File: src/rtl/mux_fluxo_rr_if.sv
// Stream bundle between CANAIS producers, the N:1 mux and one consumer.
// Latency: none (wires only); the mux registers the output side.
// Backpressure: in_ready/out_ready; in_last/out_last present only with MUX_PACOTE_EN.
interface mux_fluxo_rr_if #(
   parameter int WIDTH  = 4,
   parameter int CANAIS = 4
);
   localparam int SEL_W = $clog2(CANAIS);

   logic [CANAIS*WIDTH-1:0] in_dados;
   logic [CANAIS-1:0]       in_valid;
   logic [CANAIS-1:0]       in_ready;
   logic [SEL_W-1:0]        chave;
   logic [WIDTH-1:0]        out_dados;
   logic                    out_valid;
   logic                    out_ready;
   logic [SEL_W-1:0]        out_canal;
`ifdef MUX_PACOTE_EN
   logic [CANAIS-1:0]       in_last;
   logic                    out_last;
`endif

   // Producer/consumer side
   modport master (
      output in_dados, in_valid, chave, out_ready,
      input  in_ready, out_dados, out_valid, out_canal
`ifdef MUX_PACOTE_EN
      , output in_last
      , input  out_last
`endif
   );

   // Multiplexer side
   modport slave (
      input  in_dados, in_valid, chave, out_ready,
      output in_ready, out_dados, out_valid, out_canal
`ifdef MUX_PACOTE_EN
      , input  in_last
      , output out_last
`endif
   );
endinterface

File: src/rtl/mux_fluxo_rr.sv
// N:1 stream mux, external select (MODO=0) or round-robin (MODO=1); MUX_PACOTE_EN adds packet lock.
// Latency: 1 cycle from input transfer to out_valid; 1 word/cycle with out_ready high.
// Backpressure: output register reloads only when empty or drained; in_ready is one-hot or zero.
module mux_fluxo_rr #(
   parameter int WIDTH  = 4,
   parameter int CANAIS = 4,
   parameter int MODO   = 0
) (
   input  logic          clock,
   input  logic          reset_n,
   mux_fluxo_rr_if.slave bus
);
   localparam int SEL_W = $clog2(CANAIS);

   typedef enum logic {VAZIO = 1'b0, CHEIO = 1'b1} estado_t;

   estado_t          estado_q, estado_d;
   logic [WIDTH-1:0] dados_q, dados_d;
   logic [SEL_W-1:0] canal_q, canal_d;
   logic [SEL_W-1:0] ptr_q, ptr_d;

   logic             chave_ok;
   logic             grant_vld;
   logic [SEL_W-1:0] grant_idx;
   logic             carrega;
   logic             libera;
   logic             xfer;
   logic [SEL_W:0]   rr_soma;
   logic [SEL_W-1:0] rr_cand;

`ifdef MUX_PACOTE_EN
   // The locked channel is always the one that produced the last beat, i.e. canal_q.
   logic trava_q, trava_d;
   logic last_q, last_d;
`endif

   // A power-of-two channel count cannot be addressed out of range.
   if (CANAIS == (1 << SEL_W)) begin : g_chave_pot2
      assign chave_ok = 1'b1;
   end else begin : g_chave_lim
      assign chave_ok = ({1'b0, bus.chave} < (SEL_W+1)'(CANAIS));
   end

   // Grant selection: external select or first requester at/after ptr; an open packet overrides both.
   always_comb begin
      grant_vld = 1'b0;
      grant_idx = '0;
      rr_soma   = '0;
      rr_cand   = '0;
      if (MODO == 0) begin
         grant_vld = chave_ok;
         grant_idx = bus.chave;
      end else begin
         for (int k = 0; k < CANAIS; k++) begin
            rr_soma = {1'b0, ptr_q} + (SEL_W+1)'(k);
            if (rr_soma >= (SEL_W+1)'(CANAIS)) begin
               rr_soma = rr_soma - (SEL_W+1)'(CANAIS);
            end
            rr_cand = rr_soma[SEL_W-1:0];
            if (!grant_vld && bus.in_valid[rr_cand]) begin
               grant_vld = 1'b1;
               grant_idx = rr_cand;
            end
         end
      end
`ifdef MUX_PACOTE_EN
      if (trava_q) begin
         grant_vld = 1'b1;
         grant_idx = canal_q;
      end
`endif
   end

   // The register can take a word when empty or when its current word leaves this cycle.
   assign carrega      = (estado_q == VAZIO) | bus.out_ready;
   assign libera       = reset_n & carrega & grant_vld;
   assign bus.in_ready = libera ? (CANAIS'(1) << grant_idx) : '0;
   assign xfer         = libera & bus.in_valid[grant_idx];

   // Next state of the output register, data capture and round-robin pointer advance.
   always_comb begin
      estado_d = estado_q;
      dados_d  = dados_q;
      canal_d  = canal_q;
      ptr_d    = ptr_q;
`ifdef MUX_PACOTE_EN
      trava_d  = trava_q;
      last_d   = last_q;
`endif
      case (estado_q)
         VAZIO:   if (xfer) estado_d = CHEIO;
         CHEIO:   if (!xfer && bus.out_ready) estado_d = VAZIO;
         default: estado_d = VAZIO;
      endcase
      if (xfer) begin
         dados_d = bus.in_dados[grant_idx*WIDTH +: WIDTH];
         canal_d = grant_idx;
         if (MODO != 0) begin
            ptr_d = (grant_idx == SEL_W'(CANAIS-1)) ? '0 : grant_idx + SEL_W'(1);
         end
`ifdef MUX_PACOTE_EN
         last_d  = bus.in_last[grant_idx];
         trava_d = !bus.in_last[grant_idx];
`endif
      end
   end

   // State registers; reset drops any word in flight.
   always_ff @(posedge clock or negedge reset_n) begin
      if (!reset_n) begin
         estado_q <= VAZIO;
         dados_q  <= '0;
         canal_q  <= '0;
         ptr_q    <= '0;
`ifdef MUX_PACOTE_EN
         trava_q  <= 1'b0;
         last_q   <= 1'b0;
`endif
      end else begin
         estado_q <= estado_d;
         dados_q  <= dados_d;
         canal_q  <= canal_d;
         ptr_q    <= ptr_d;
`ifdef MUX_PACOTE_EN
         trava_q  <= trava_d;
         last_q   <= last_d;
`endif
      end
   end

   assign bus.out_valid = (estado_q == CHEIO);
   assign bus.out_dados = dados_q;
   assign bus.out_canal = canal_q;
`ifdef MUX_PACOTE_EN
   assign bus.out_last  = last_q;
`endif
endmodule

File: src/flat_wrapper.sv
// flat-port wrapper written by rule: the top's interface ports become plain ports
module mux_fluxo_rr_flat 
#(
   parameter int WIDTH  = 4,
   parameter int CANAIS = 4,
   parameter int MODO   = 0
)
  (clock, reset_n, bus_in_dados, bus_in_valid, bus_chave, bus_out_ready, bus_in_ready, bus_out_dados, bus_out_valid, bus_out_canal);
  mux_fluxo_rr_if #(.WIDTH(WIDTH), .CANAIS(CANAIS)) bus_i ();
  input  logic clock;
  input  logic reset_n;
  input wire logic [$bits(bus_i.in_dados)-1:0] bus_in_dados;
  input wire logic [$bits(bus_i.in_valid)-1:0] bus_in_valid;
  input wire logic [$bits(bus_i.chave)-1:0] bus_chave;
  input wire logic [$bits(bus_i.out_ready)-1:0] bus_out_ready;
  output wire logic [$bits(bus_i.in_ready)-1:0] bus_in_ready;
  output wire logic [$bits(bus_i.out_dados)-1:0] bus_out_dados;
  output wire logic [$bits(bus_i.out_valid)-1:0] bus_out_valid;
  output wire logic [$bits(bus_i.out_canal)-1:0] bus_out_canal;
  assign bus_i.in_dados = bus_in_dados;
  assign bus_i.in_valid = bus_in_valid;
  assign bus_i.chave = bus_chave;
  assign bus_i.out_ready = bus_out_ready;
  assign bus_in_ready = bus_i.in_ready;
  assign bus_out_dados = bus_i.out_dados;
  assign bus_out_valid = bus_i.out_valid;
  assign bus_out_canal = bus_i.out_canal;
  mux_fluxo_rr #(.WIDTH(WIDTH), .CANAIS(CANAIS), .MODO(MODO)) u_core (.clock(clock), .reset_n(reset_n), .bus(bus_i));
endmodule
File: config.mk
export PLATFORM = ihp-sg13g2
export DESIGN_NAME = mux_fluxo_rr_flat
export DESIGN_NICKNAME = d
export VERILOG_FILES = /design/src/rtl/mux_fluxo_rr_if.sv /design/src/rtl/mux_fluxo_rr.sv /design/src/flat_wrapper.sv
export SDC_FILE = /design/constraint.sdc
export NUM_CORES = 1
export LEC_CHECK = 0
export BUFFER_PORTS_ARGS = -buffer_cell sg13g2_buf_2
export CAP_MARGIN = 20
export CELL_PAD_IN_SITES_DETAIL_PLACEMENT = 1
export CELL_PAD_IN_SITES_GLOBAL_PLACEMENT = 2
export CORE_AREA = 18 18 81 84
export DETAILED_ROUTE_END_ITERATION = 10
export DIE_AREA = 0 0 99 102
export PLACE_DENSITY = 0.66
export SYNTH_ARGS = -nofsm -noshare
export SYNTH_HDL_FRONTEND = slang
export SYNTH_SLANG_ARGS = --single-unit
File: constraint.sdc
create_clock -name clock -period 0.8 [get_ports clock]
set_clock_uncertainty 0.05 [all_clocks]
set_input_delay 0.12 -clock clock [delete_from_list [all_inputs] [get_ports clock]]
set_output_delay 0.12 -clock clock [all_outputs]
set_load 0.03 [all_outputs]
File: ihp-sg13g2_excerpts/config.mk
# Some lines of ihp-sg13g2/config.mk
# A value set with ?= is a default, which the design's own settings replace.
export DONT_USE_CELLS += \
sg13g2_lgcp_1 \
sg13g2_sighold \
sg13g2_slgcp_1 \
sg13g2_dfrbp_2
export IO_PLACER_V ?= Metal2
export IO_PLACER_H ?= Metal3
export CORE_MARGIN ?= 17.5
export PLACE_DENSITY ?= 0.65
export MIN_ROUTING_LAYER    ?= Metal2
export MAX_ROUTING_LAYER    ?= Metal5
File: ihp-sg13g2_excerpts/tech.lef
# Some lines of ihp-sg13g2/lef/sg13g2_tech.lef
LAYER Metal1
  TYPE ROUTING ;
  DIRECTION HORIZONTAL ;
  PITCH 0.42 ;
  WIDTH 0.16 ;
END Metal1
LAYER Metal2
  TYPE ROUTING ;
  DIRECTION VERTICAL ;
  PITCH 0.48 ;
  WIDTH 0.20 ;
END Metal2
LAYER Metal3
  TYPE ROUTING ;
  DIRECTION HORIZONTAL ;
  PITCH 0.42 ;
  WIDTH 0.20 ;
END Metal3
LAYER Metal4
  TYPE ROUTING ;
  DIRECTION VERTICAL ;
  PITCH 0.48 ;
  WIDTH 0.20 ;
END Metal4
LAYER Metal5
  TYPE ROUTING ;
  DIRECTION HORIZONTAL ;
  PITCH 0.42 ;
  WIDTH 0.20 ;
END Metal5
# Some lines of ihp-sg13g2/lef/sg13g2_stdcell.lef
SITE CoreSite
  CLASS CORE ;
  SIZE 0.48 BY 3.78 ;
END CoreSite
File: ihp-sg13g2_excerpts/setRC.tcl
# Some lines of ihp-sg13g2/setRC.tcl
# Resistance in kohm and capacitance in pF, per um of wire. Final timing uses extracted values instead.
set_layer_rc -layer Metal2 -resistance 2.53519E-03 -capacitance 1.69121E-04
set_layer_rc -layer Metal3 -resistance 1.54329E-03 -capacitance 1.82832E-04
set_layer_rc -layer Metal4 -resistance 6.31424E-04 -capacitance 1.66454E-04
set_layer_rc -layer Metal5 -resistance 6.84051E-04 -capacitance 8.57431E-05
set_wire_rc -signal -resistance 2.07259E-03 -capacitance 1.73072E-04
set_wire_rc -clock -resistance 2.48603E-03 -capacitance 1.44812E-04
File: ihp-sg13g2_excerpts/cells.lib
/* Excerpt of the cell library that the flow read, with its values unchanged. Cells: for some kinds
   of gate, the type with the most total area after synthesis of the first run. Some cells of the
   worst setup path after layout of the first run are included. Delay tables are given for some arcs
   of that path. Everything else is left out. */
/* ihp-sg13g2/lib/sg13g2_stdcell_typ_1p20V_25C.lib */
library (sg13g2_stdcell_typ_1p20V_25C) {
  delay_model : table_lookup;
  capacitive_load_unit (1,pf);
  leakage_power_unit : "1pW";
  time_unit : "1ns";
  voltage_unit : "1V";
  nom_temperature : 25;
  nom_voltage : 1.2;
  operating_conditions (sg13g2_stdcell_typ_1p20V_25C) {
    process : 1;
    temperature : 25;
    voltage : 1.2;
  }
  lu_table_template (TIMING_DELAY_7x7ds1) {
    variable_1 : input_net_transition;
    variable_2 : total_output_net_capacitance;
  }
  cell (sg13g2_buf_16) {
    area : 45.36;
    cell_leakage_power : 1385.39;
    pin (X) {
      direction : "output";
      function : "A";
      max_capacitance : 4.8;
    }
    pin (A) {
      direction : "input";
      capacitance : 0.0170499;
    }
  }
  cell (sg13g2_dfrbpq_1) {
    area : 48.9888;
    cell_leakage_power : 510.516;
    pin (Q) {
      direction : "output";
      function : "IQ";
      max_capacitance : 0.3;
    }
    pin (CLK) {
      direction : "input";
      capacitance : 0.00276968;
    }
    pin (D) {
      direction : "input";
      capacitance : 0.00141962;
    }
    pin (RESET_B) {
      direction : "input";
      capacitance : 0.00508666;
    }
    ff (IQ,IQN) {
      clear : "RESET_B'";
      clocked_on : "CLK";
      next_state : "D";
    }
  }
  cell (sg13g2_dfrbpq_2) {
    area : 50.8032;
    pin (Q) {
      direction : "output";
      function : "IQ";
      max_capacitance : 0.6;
      timing () {
        related_pin : "CLK";
        timing_sense : non_unate;
        timing_type : rising_edge;
        cell_fall (TIMING_DELAY_7x7ds1) {
          index_1 ("0.0186, 0.0966, 0.174, 0.3294, 0.6408, 1.263, 2.5074");
          index_2 ("0.001, 0.0468, 0.078, 0.1296, 0.216, 0.36, 0.6");
          values ( \
            "0.166796, 0.229169, 0.264228, 0.321604, 0.417295, 0.576601, 0.841756", \
            "0.204373, 0.266674, 0.301771, 0.359087, 0.454836, 0.614001, 0.879566", \
            "0.229688, 0.291984, 0.327085, 0.384473, 0.480137, 0.639458, 0.904642", \
            "0.266348, 0.328652, 0.363775, 0.42114, 0.516847, 0.676008, 0.941281", \
            "0.317347, 0.379652, 0.414753, 0.472102, 0.567793, 0.727, 0.992259", \
            "0.386113, 0.448498, 0.483598, 0.540978, 0.636648, 0.795895, 1.06114", \
            "0.47277, 0.535037, 0.570129, 0.627507, 0.723248, 0.882508, 1.14765" \
          );
        }
      }
    }
    pin (CLK) {
      direction : "input";
      capacitance : 0.00277906;
    }
    pin (D) {
      direction : "input";
      capacitance : 0.00142328;
    }
    pin (RESET_B) {
      direction : "input";
      capacitance : 0.00513072;
    }
    ff (IQ,IQN) {
      clear : "RESET_B'";
      clocked_on : "CLK";
      next_state : "D";
    }
  }
  cell (sg13g2_mux4_1) {
    area : 38.1024;
    cell_leakage_power : 464.975;
    pin (X) {
      direction : "output";
      function : "(A0*(!S0*!S1))+(A1*(S0*!S1))+(A2*(!S0*S1))+(A3*(S0*S1))";
      max_capacitance : 0.3;
    }
    pin (A0) {
      direction : "input";
      capacitance : 0.0027824;
    }
    pin (A1) {
      direction : "input";
      capacitance : 0.00275974;
    }
    pin (A2) {
      direction : "input";
      capacitance : 0.00278105;
    }
    pin (A3) {
      direction : "input";
      capacitance : 0.00284281;
    }
    pin (S0) {
      direction : "input";
      capacitance : 0.00824878;
    }
    pin (S1) {
      direction : "input";
      capacitance : 0.00501805;
    }
  }
  cell (sg13g2_nand2b_2) {
    area : 14.5152;
    pin (Y) {
      direction : "output";
      function : "!(!A_N*B)";
      max_capacitance : 0.6;
      timing () {
        related_pin : "B";
        timing_sense : negative_unate;
        timing_type : combinational;
        cell_rise (TIMING_DELAY_7x7ds1) {
          index_1 ("0.0186, 0.0966, 0.174, 0.3294, 0.6408, 1.263, 2.5074");
          index_2 ("0.001, 0.0468, 0.078, 0.1296, 0.216, 0.36, 0.6");
          values ( \
            "0.0202435, 0.0865096, 0.129812, 0.201265, 0.320846, 0.520404, 0.852267", \
            "0.0386663, 0.129232, 0.174052, 0.245891, 0.36561, 0.564777, 0.897035", \
            "0.0476274, 0.162803, 0.213004, 0.287592, 0.407751, 0.60722, 0.939566", \
            "0.0583071, 0.215122, 0.278341, 0.36516, 0.493253, 0.695358, 1.02753", \
            "0.0696699, 0.29076, 0.37596, 0.489502, 0.644076, 0.865425, 1.2064", \
            "0.0788589, 0.387043, 0.50979, 0.664964, 0.869806, 1.14435, 1.532", \
            "0.0788599, 0.503476, 0.67855, 0.903463, 1.19085, 1.56368, 2.05773" \
          );
        }
      }
    }
    pin (A_N) {
      direction : "input";
      capacitance : 0.00219968;
    }
    pin (B) {
      direction : "input";
      capacitance : 0.00561566;
    }
  }
  cell (sg13g2_nor3_1) {
    area : 9.072;
    cell_leakage_power : 95.0841;
    pin (Y) {
      direction : "output";
      function : "!(A+B+C)";
      max_capacitance : 0.3;
    }
    pin (A) {
      direction : "input";
      capacitance : 0.00301098;
    }
    pin (B) {
      direction : "input";
      capacitance : 0.00302226;
    }
    pin (C) {
      direction : "input";
      capacitance : 0.00289876;
    }
  }
  cell (sg13g2_nor3_2) {
    area : 16.3296;
    pin (Y) {
      direction : "output";
      function : "!(A+B+C)";
      max_capacitance : 0.6;
      timing () {
        related_pin : "C";
        timing_sense : negative_unate;
        timing_type : combinational;
        cell_rise (TIMING_DELAY_7x7ds1) {
          index_1 ("0.0186, 0.0966, 0.174, 0.3294, 0.6408, 1.263, 2.5074");
          index_2 ("0.001, 0.0468, 0.078, 0.1296, 0.216, 0.36, 0.6");
          values ( \
            "0.0462979, 0.253526, 0.390759, 0.617562, 0.997037, 1.62928, 2.68308", \
            "0.0695274, 0.282839, 0.420789, 0.648393, 1.02916, 1.66096, 2.71514", \
            "0.0837911, 0.313448, 0.451341, 0.678827, 1.05892, 1.69223, 2.74592", \
            "0.103388, 0.372808, 0.514885, 0.74282, 1.1224, 1.75539, 2.80949", \
            "0.131708, 0.469908, 0.631673, 0.872589, 1.25616, 1.88833, 2.94145", \
            "0.171893, 0.606864, 0.806901, 1.08925, 1.50625, 2.1514, 3.20189", \
            "0.229713, 0.794729, 1.05377, 1.40776, 1.91268, 2.63493, 3.73142" \
          );
        }
      }
    }
    pin (A) {
      direction : "input";
      capacitance : 0.00575969;
    }
    pin (B) {
      direction : "input";
      capacitance : 0.0057518;
    }
    pin (C) {
      direction : "input";
      capacitance : 0.00557185;
    }
  }
}
======== Word-level counts from Yosys, hierarchy flattened ========
Index checks and enable logic that the tools add are counted.
storage, ports and cells
  bits of input ports ..................... 25
  latch bits .............................. 0
  register bits after elaboration ......... 7
  memories ................................ 0
  output and inout port bits .............. 11
  logic and storage cells ................. 18
  bits in read-only memories .............. 0
  memory bits (writable) .................. 0
cells by class
  reduce and logical (&&, ||, !) cells .... 2
  add/subtract/negate cells ............... 0
  eq/ne operators ......................... 0
  $mul .................................... 0
  div/mod/pow operators ................... 0
  order comparisons ....................... 1
  mux-type cells .......................... 6
  shift operators ......................... 2
  bitwise operators ....................... 4
operators by type and width
  kind                 number
  $shiftx 16x5->4      1
  $mux 4               1
  $shl 1x2->4 const A  1
  $lt 2x3->1 const B   1
  $mux 1               3
  $and 1x1->1          2
  $bmux 1 s2           1
  $pmux 1 s2           1
  $logic_and 1x1->1    1
  $logic_not 1->1      1
  $not 1->1            1
  $or 1x1->1           1

======== Longest topological paths before layout ========
Gate-level depths: netlist of the first run.
  word-level depth ........................ 8
  mapped depth ............................ 6
  mapped depth without buffers ............ 4

======== Worst setup path before layout of the first run ========
OpenSTA, ideal clock, no wires.
  path type ............................... reg2out
  start ................................... register u_core.estado_q, in the netlist u_core.bus.out_valid
  end ..................................... output bus_in_ready[0]
  setup slack ............................. -0.109 ns
  buffers on the path ..................... 0
  stages on the path, launching flop included .. 4
  data required time ...................... 0.630 ns
  data arrival time ....................... 0.739 ns
  cell sequence ........................... dfrbpq_1 nand2b_2 nand2_1 nor3_1
on the way
  longest elaborated chain between the ends .. 4
RTL lines
  item                    RTL line             RTL
  start, declared         mux_fluxo_rr.sv:17   estado_t estado_q, estado_d;
  start signal, assigned  mux_fluxo_rr.sv:120  estado_q <= estado_d;
  $not 1->1               mux_fluxo_rr.sv:75   assign carrega = (estado_q == VAZIO) | bus.out_ready;
  $or 1x1->1              mux_fluxo_rr.sv:75
  $and 1x1->1             mux_fluxo_rr.sv:76   assign libera = reset_n & carrega & grant_vld;
  $mux 4                  mux_fluxo_rr.sv:77   assign bus.in_ready = libera ? (CANAIS'(1) << grant_idx) : '0;
  end, declared           flat_wrapper.sv:16   output wire logic [$bits(bus_i.in_ready)-1:0] bus_in_ready;
No other way between the ends.

======== Final worst setup path of the first run ========
  start ................................... register u_core.estado_q, in the netlist u_core.bus.out_valid
  end ..................................... output bus_in_ready[1]
Same word-level chain as after synthesis.

======== Cells and area after synthesis of the first run, for the excerpt's cell types ========
cells by type
  library cell      number  area (sq um)
  dfrbpq_1          7       342.9
  mux4_1            5       190.5
  buf_16            1       45.4
  nor3_1            4       36.3
  nand2b_2          1       14.5
  other types (10)  20      219.5
  all cells         38      849.1

======== Cell delays on the worst setup path of the routed design of the first run ========
Extracted parasitics: loads include the wires, and delays are computed at the effective capacitance, not at the whole load.
launch
  path type ............................... reg2out
  clock arrival at the launching flip-flop .. 0.1500 ns
arc by arc
  library cell  pins      transitions   wire delay to the input (ns)  input slew (ns)  output load (pF)  arc delay (ns)
  dfrbpq_2      CLK -> Q  rise -> fall  0.0000                        0.0445           0.0093            0.1905
  nand2b_2      B -> Y    fall -> rise  0.0001                        0.0281           0.0102            0.0364
  nand2_2       A -> Y    rise -> fall  0.0001                        0.0377           0.0286            0.0963
  nor3_2        C -> Y    fall -> rise  0.0004                        0.0959           0.0135            0.1275
  buf_8         A -> X    rise -> rise  0.0003                        0.1245           0.0322            0.1150
at the end point
  data arrival time ....................... 0.7169 ns
  data required time ...................... 0.6300 ns
  setup slack ............................. -0.0869 ns

==> results_dict.tcl, run 1 <==
set metrics [dict create \
    outcome "finished, violations left" \
    violations "setup timing" \
    critPathCaptureType "output port" \
    final_nets 116 \
    fmax_mhz 1130 \
    worst_pin_slew_ps 177 \
    worstSetupStartpointType "register" \
    routed.top_layer "Metal4" \
    maxSlewViolCount 0 \
    dp.cells 83 \
    total_power_w 0.00111 \
    wl_metal4_um 2 \
    viasPerCell 4.69 \
    r2r_cells 7 \
    n_antenna_cell 0 \
    area_growth_pct 56.4 \
    critPathKind "register to output port" \
    synth_area_leader_cell "dfrbpq_1" \
    cellPowerDensity_mw_per_mm2 837 \
    tap_cells 0 \
    post-synth-top-count-cell "dfrbpq_1" \
    yosysTopAreaCellShare 0.404 \
    core_mm2 0.00401 \
    fin_util 0.331 \
    worstHoldEndpoint "u_core.bus.out_valid$_DFF_PN0_" \
    firstDrtPassIters 3 \
    synthFlopType "dfrbpq_1" \
    netSwitchingFraction 0.254 \
    pwr-share-seq 0.538 \
    max-slew-margin-rel 0.929 \
    cts_tree "built" \
    antenna_found_initial 0 \
    via_count 422 \
    antenna_left 0 \
    yosys-top-cells-count "dfrbpq_1 (7), mux2_1 (5), mux4_1 (5)" \
    path_clk_slew_ps 40 \
    cts.path.max_buffers 2 \
    pwr-share-clk 0.141 \
    period_needed_ps 887 \
    r2r_start "u_core.bus.out_valid$_DFF_PN0_" \
    io_pins 36 \
    wl_per_cell_um 26.9 \
    synth_fp_nets 63 \
    min-delay-start "bus_out_ready" \
    finalWirelength_um 2430 \
    synth.avg_cell_area_um2 22.3 \
    cp-startpoint "u_core.bus.out_valid$_DFF_PN0_" \
    insertion_delay_ps 150 \
    setup_viol 9 \
    p_leak_nw 168 \
    place_congestion 0.537 \
    drive_gt1_frac 0.522 \
    rsz0062_at_grt "yes" \
    cts_root_buf "buf_2" \
    rrSetupSlack_ps -50 \
    cp.required_ps 630 \
    synthDistinctLibCells 15 \
    fin_crit_sh 1.11 \
    drv_fanout 0 \
    hold_buffers 0 \
    setup_slack_ps -86.9 \
    synth.cell_area_um2 849 \
    hold_slack_ps 218 \
    ys_seq_area_frac 0.404 \
    ys_top_cells_by_area "dfrbpq_1 (40%), mux4_1 (22%), mux2_1 (11%), buf_16 (5.3%), nor3_1 (4.3%)" \
    synth_seq_cells 7 \
    overflow 0 \
    die_h_um 102 \
    cts_made_buffers 3 \
    wl_metal2_um 1580 \
    initial_core_util 0.212 \
    holdPathStages 4 \
    drc 0 \
    hold_path.class "primary input to register" \
    cap_violations 0 \
    htree_num_levels 1 \
    drt_iter0_drc 16 \
    internal_power_w 0.000829 \
    cp_max_fo 5 \
    wl_metal3_um 843 \
    switchingPower_w 0.000282 \
    dieArea_mm2 0.0101 \
    grt_use_total 0.0355 \
    yosys_warnings 1 \
    p_comb_frac 0.321 \
    worst_r2r_endpoint "u_core.bus.out_canal[0]$_DFFE_PN0P_" \
    hpwl_um 2130 \
    final_cell_count_no_fill 90 \
    worst_ep_arrival_time_ps 720 \
    rows 17 \
    hold_viol 0 \
    die_x_um 99 \
    ir_drop_v 0.00481 \
    port-buffer-count 35 \
    syn_inst 38 \
    grt_pass1_wl_um 3710 \
    grt_pass1_vias 510 \
    numClockSinks 7 \
    grt_max_degree 8 \
]
## stage by stage
stage | area (um^2) | setup TNS [ps] | worst slack [ps]
floorplan | 849 | -661 | -109
global placement | 1220 | -481 | -74.4
detailed placement | 1220 | -634 | -90.4
CTS | 1300 | -536 | -97.4
global route | 1330 | -1020 | -138
finish | 1330 | -451 | -86.9
## how the worst max path moves through the flow
stage | end | slack, ps | depth (start not counted)
final | bus_in_ready[1] | -90 | 4
after global routing | bus_in_ready[1] | -140 | 4
after CTS | bus_in_ready[0] | -100 | 4
after detailed placement | u_core.bus.out_dados[2]$_DFFE_PN0P_ | -90 | 5
after global placement | u_core.bus.out_dados[2]$_DFFE_PN0P_ | -70 | 5
after floorplan | bus_in_ready[0] | -110 | 3
## cell usage in the layout (no fill, tap or decap), drive strengths merged, types with 2 or more instances in the layout
master / instances
dfrbpq: 7
buf: 54
nand3: 2
inv: 3
nand2: 3
o21ai: 3
nor3: 4
mux2: 5
mux4: 5
## kinds of logic after synthesis
family	after synthesis	share of synthesized area
AND/OR/NAND/NOR	12	0.128
multiplexers	10	0.331
flip-flops	7	0.404
buffers and inverters	5	0.0940
AO/OA/AOI/OAI	4	0.0427
## area by class of cell
class	count	area, um^2
fill	294	2680
timing repair buffer	51	488
multi-input combinational	26	452
sequential	7	345
clock buffer	3	27.2
inverter	2	10.9
clock inverter	1	5.44
## state kept, by name (all words and copies together), names as in the netlist
name / flops
u_core.bus.out_valid: 1
u_core.bus.out_dados: 4
u_core.bus.out_canal: 2
## worst max-delay path: stages (launching register included)
cell      delay, ps
dfrbpq_2        190
nand2b_2         40
nand2_2         100
nor3_2          130
buf_8           110
## layer usage
metal   vias up  GRT usage
Metal2      163      0.104
Metal4        0          0
Metal1      257          -
Metal3        2     0.0438
Metal5        -          0
## power groups by stage
stage / Sequential (W) / Combinational, W / Clock (W)
after floorplan: 0.000674 / 0.000128 / 0
after global placement: 0.000605 / 0.000344 / 0
after detailed placement: 0.000605 / 0.000347 / 0
after CTS: 0.000600 / 0.000359 / 0.000160
after global routing: 0.000610 / 0.000384 / 0.000169
final: 0.000598 / 0.000357 / 0.000157
## what timing repair did
| item | 4_1_cts | 5_1_grt |
|---|---|---|
| setup buffers | 3 | 0 |
| pin swaps | 4 | 1 |
| setup endpoints to repair | 5 | 10 |
| gates resized for setup | 4 | 3 |
No activity file was read; power rests on OpenSTA's default activity.
==> run 2: changes to the inputs <==
--- a/config.mk
+++ b/config.mk
@@ -12,7 +12,7 @@
 export CORE_AREA = 18 18 81 84
 export DETAILED_ROUTE_END_ITERATION = 10
 export DIE_AREA = 0 0 99 102
-export PLACE_DENSITY = 0.66
+export PLACE_DENSITY_LB_ADDON = 0.1
 export SYNTH_ARGS = -nofsm -noshare
 export SYNTH_HDL_FRONTEND = slang
 export SYNTH_SLANG_ARGS = --single-unit
==> results_dict.tcl, run 2 (same netlist as run 1, synthesis figures left out) <==
set metrics [dict create \
    total_power_w 0.00111 \
    cp_max_fo 5 \
    maxSlewViolCount 0 \
    final_nets 115 \
    area_growth_pct 56.6 \
    critPathKind "register to output port" \
    worst_pin_slew_ps 159 \
    via_count 442 \
    fin_area_mm2 0.00133 \
    setup_viol 8 \
    dpl-instance-area_mm2 0.00122 \
    drv_fanout 0 \
    antenna_found_initial 0 \
    slowest_stage "dfrbpq_2" \
    core_mm2 0.00401 \
    grt_pass1_vias 535 \
    io_pins 36 \
    crit_buf_inv 1 \
    n_antenna_cell 0 \
    grt_max_degree 8 \
    max_stage_delay_ps 190 \
    fmax_mhz 1130 \
    cellPowerDensity_mw_per_mm2 831 \
    drc 0 \
    grt_pass1_wl_um 3560 \
    final_cell_mix "buf_2 (38), buf_1 (11), dfrbpq_1 (6)" \
    overflow 0 \
    worst_ep_arrival_time_ps 720 \
    path_clk_slew_ps 40 \
    cts_made_buffers 3 \
    rows 17 \
    tap_cells 0 \
    cp.required_ps 630 \
    ir_drop_v 0.00146 \
    hold_buffers 0 \
    dpl_worst_slack_ps -102 \
    setup_slack_ps -87.4 \
    initial_core_util 0.212 \
    grt_use_total 0.0334 \
    viasPerCell 4.97 \
    cp_cell_sequence "nand2b_2 -> nand2_2 -> nor3_2 -> buf_8" \
    period_needed_ps 887 \
    cts_tree "built" \
    finalWirelength_um 2280 \
    largest_reg_flops 4 \
    antenna_left 0 \
    numClockSinks 7 \
    critPathCaptureType "output port" \
    hpwl_um 2070 \
    hold_path.class "primary input to asynchronous set/reset pin" \
    outcome "finished, violations left" \
    place_congestion 0.574 \
    dieArea_mm2 0.0101 \
    cp_top_family "simple AND/OR/NAND/NOR gates" \
    max-slew-margin-rel 0.937 \
    drive_gt1_frac 0.551 \
    htree_num_levels 1 \
    wl_per_cell_um 25.6 \
    cts.path.max_buffers 2 \
    drt_iter0_drc 1 \
    rsz0062_at_grt "yes" \
    insertion_delay_ps 150 \
    layout_commonest_cell "buf_2" \
    violations "setup timing" \
    cts_root_buf "buf_2" \
    die_x_um 99 \
    firstDrtPassIters 3 \
    hold_viol 0 \
    fin_crit_sh 1.11 \
    p_leak_nw 168 \
    die_h_um 102 \
    cap_violations 0 \
    port-buffer-count 35 \
    worstSetupStartpointType "register" \
]
run 2: cell types whose count changed in the layout (fill, tap and decap cells not counted):
cell / delta
nor3_2: +1
buf_1: -2
nor3_1: -1
buf_2: +1
run 2: metal layers:
layer	vias up	routed length [um]	global-route usage
Metal1	256	-	-
Metal5	-	0	0
Metal3	0	1230	0.0602
Metal2	186	1050	0.0743
Metal4	0	0	0
run 2: where the power goes:
| group | switching (W) | internal (W) |
|---|---|---|
| Combinational | 0.000177 | 0.000179 |
| Sequential | 0.0000252 | 0.000572 |
| Clock | 0.0000744 | 0.0000775 |
| Total | 0.000277 | 0.000829 |
run 2: path summary, 6_finish.rpt:
path | startpoint | slack, ps | to | cells after the start
max | u_core.bus.out_valid$_DFF_PN0_ | -90 | bus_in_ready[1] | 4
min | reset_n | 190 | u_core.bus.out_canal[0]$_DFFE_PN0P_ | 2
max reg2reg | u_core.bus.out_valid$_DFF_PN0_ | -10 | u_core.bus.out_dados[2]$_DFFE_PN0P_ | 5
min reg2reg | u_core.bus.out_canal[1]$_DFFE_PN0P_ | 240 | u_core.bus.out_canal[1]$_DFFE_PN0P_ | 2
max in group asynchronous | reset_n | 370 | u_core.bus.out_dados[2]$_DFFE_PN0P_ | 2
min in group clock | bus_out_ready | 210 | u_core.bus.out_valid$_DFF_PN0_ | 4
run 2: cell type report:
| type | count | area (um^2) |
|---|---|---|
| fillers | 298 | 2680 |
| multi-input cells | 26 | 459 |
| repair buffers | 50 | 483 |
| clock inverters | 1 | 5.44 |
| inverters | 2 | 10.9 |
| clock buffers | 3 | 27.2 |
| flip-flops and latches | 7 | 345 |
run 2: through the flow:
step	utilization	cells	hold slack (ps)	TNS [ps]
final	0.332	89	193	-353
after global routing	0.332	89	192	-700
after CTS	0.321	86	151	-387
after detailed placement	0.305	82	232	-634
after global placement	0.305	82	235	-578
after floorplan	-	38	167	-661
run 2: repair_timing:
| item | CTS | global route |
|---|---|---|
| pin swaps | 1 | 1 |
| gates resized for setup | 5 | 4 |
| endpoints found under the setup margin | 4 | 6 |
| setup buffers | 0 | 3 |
run 2: worst register-to-register path, stage by stage, from the launching register on:
cell,delay (ps)
dfrbpq_2,190
nand2b_2,50
buf_1,70
nand3_1,90
buf_8,110
mux2_1,120
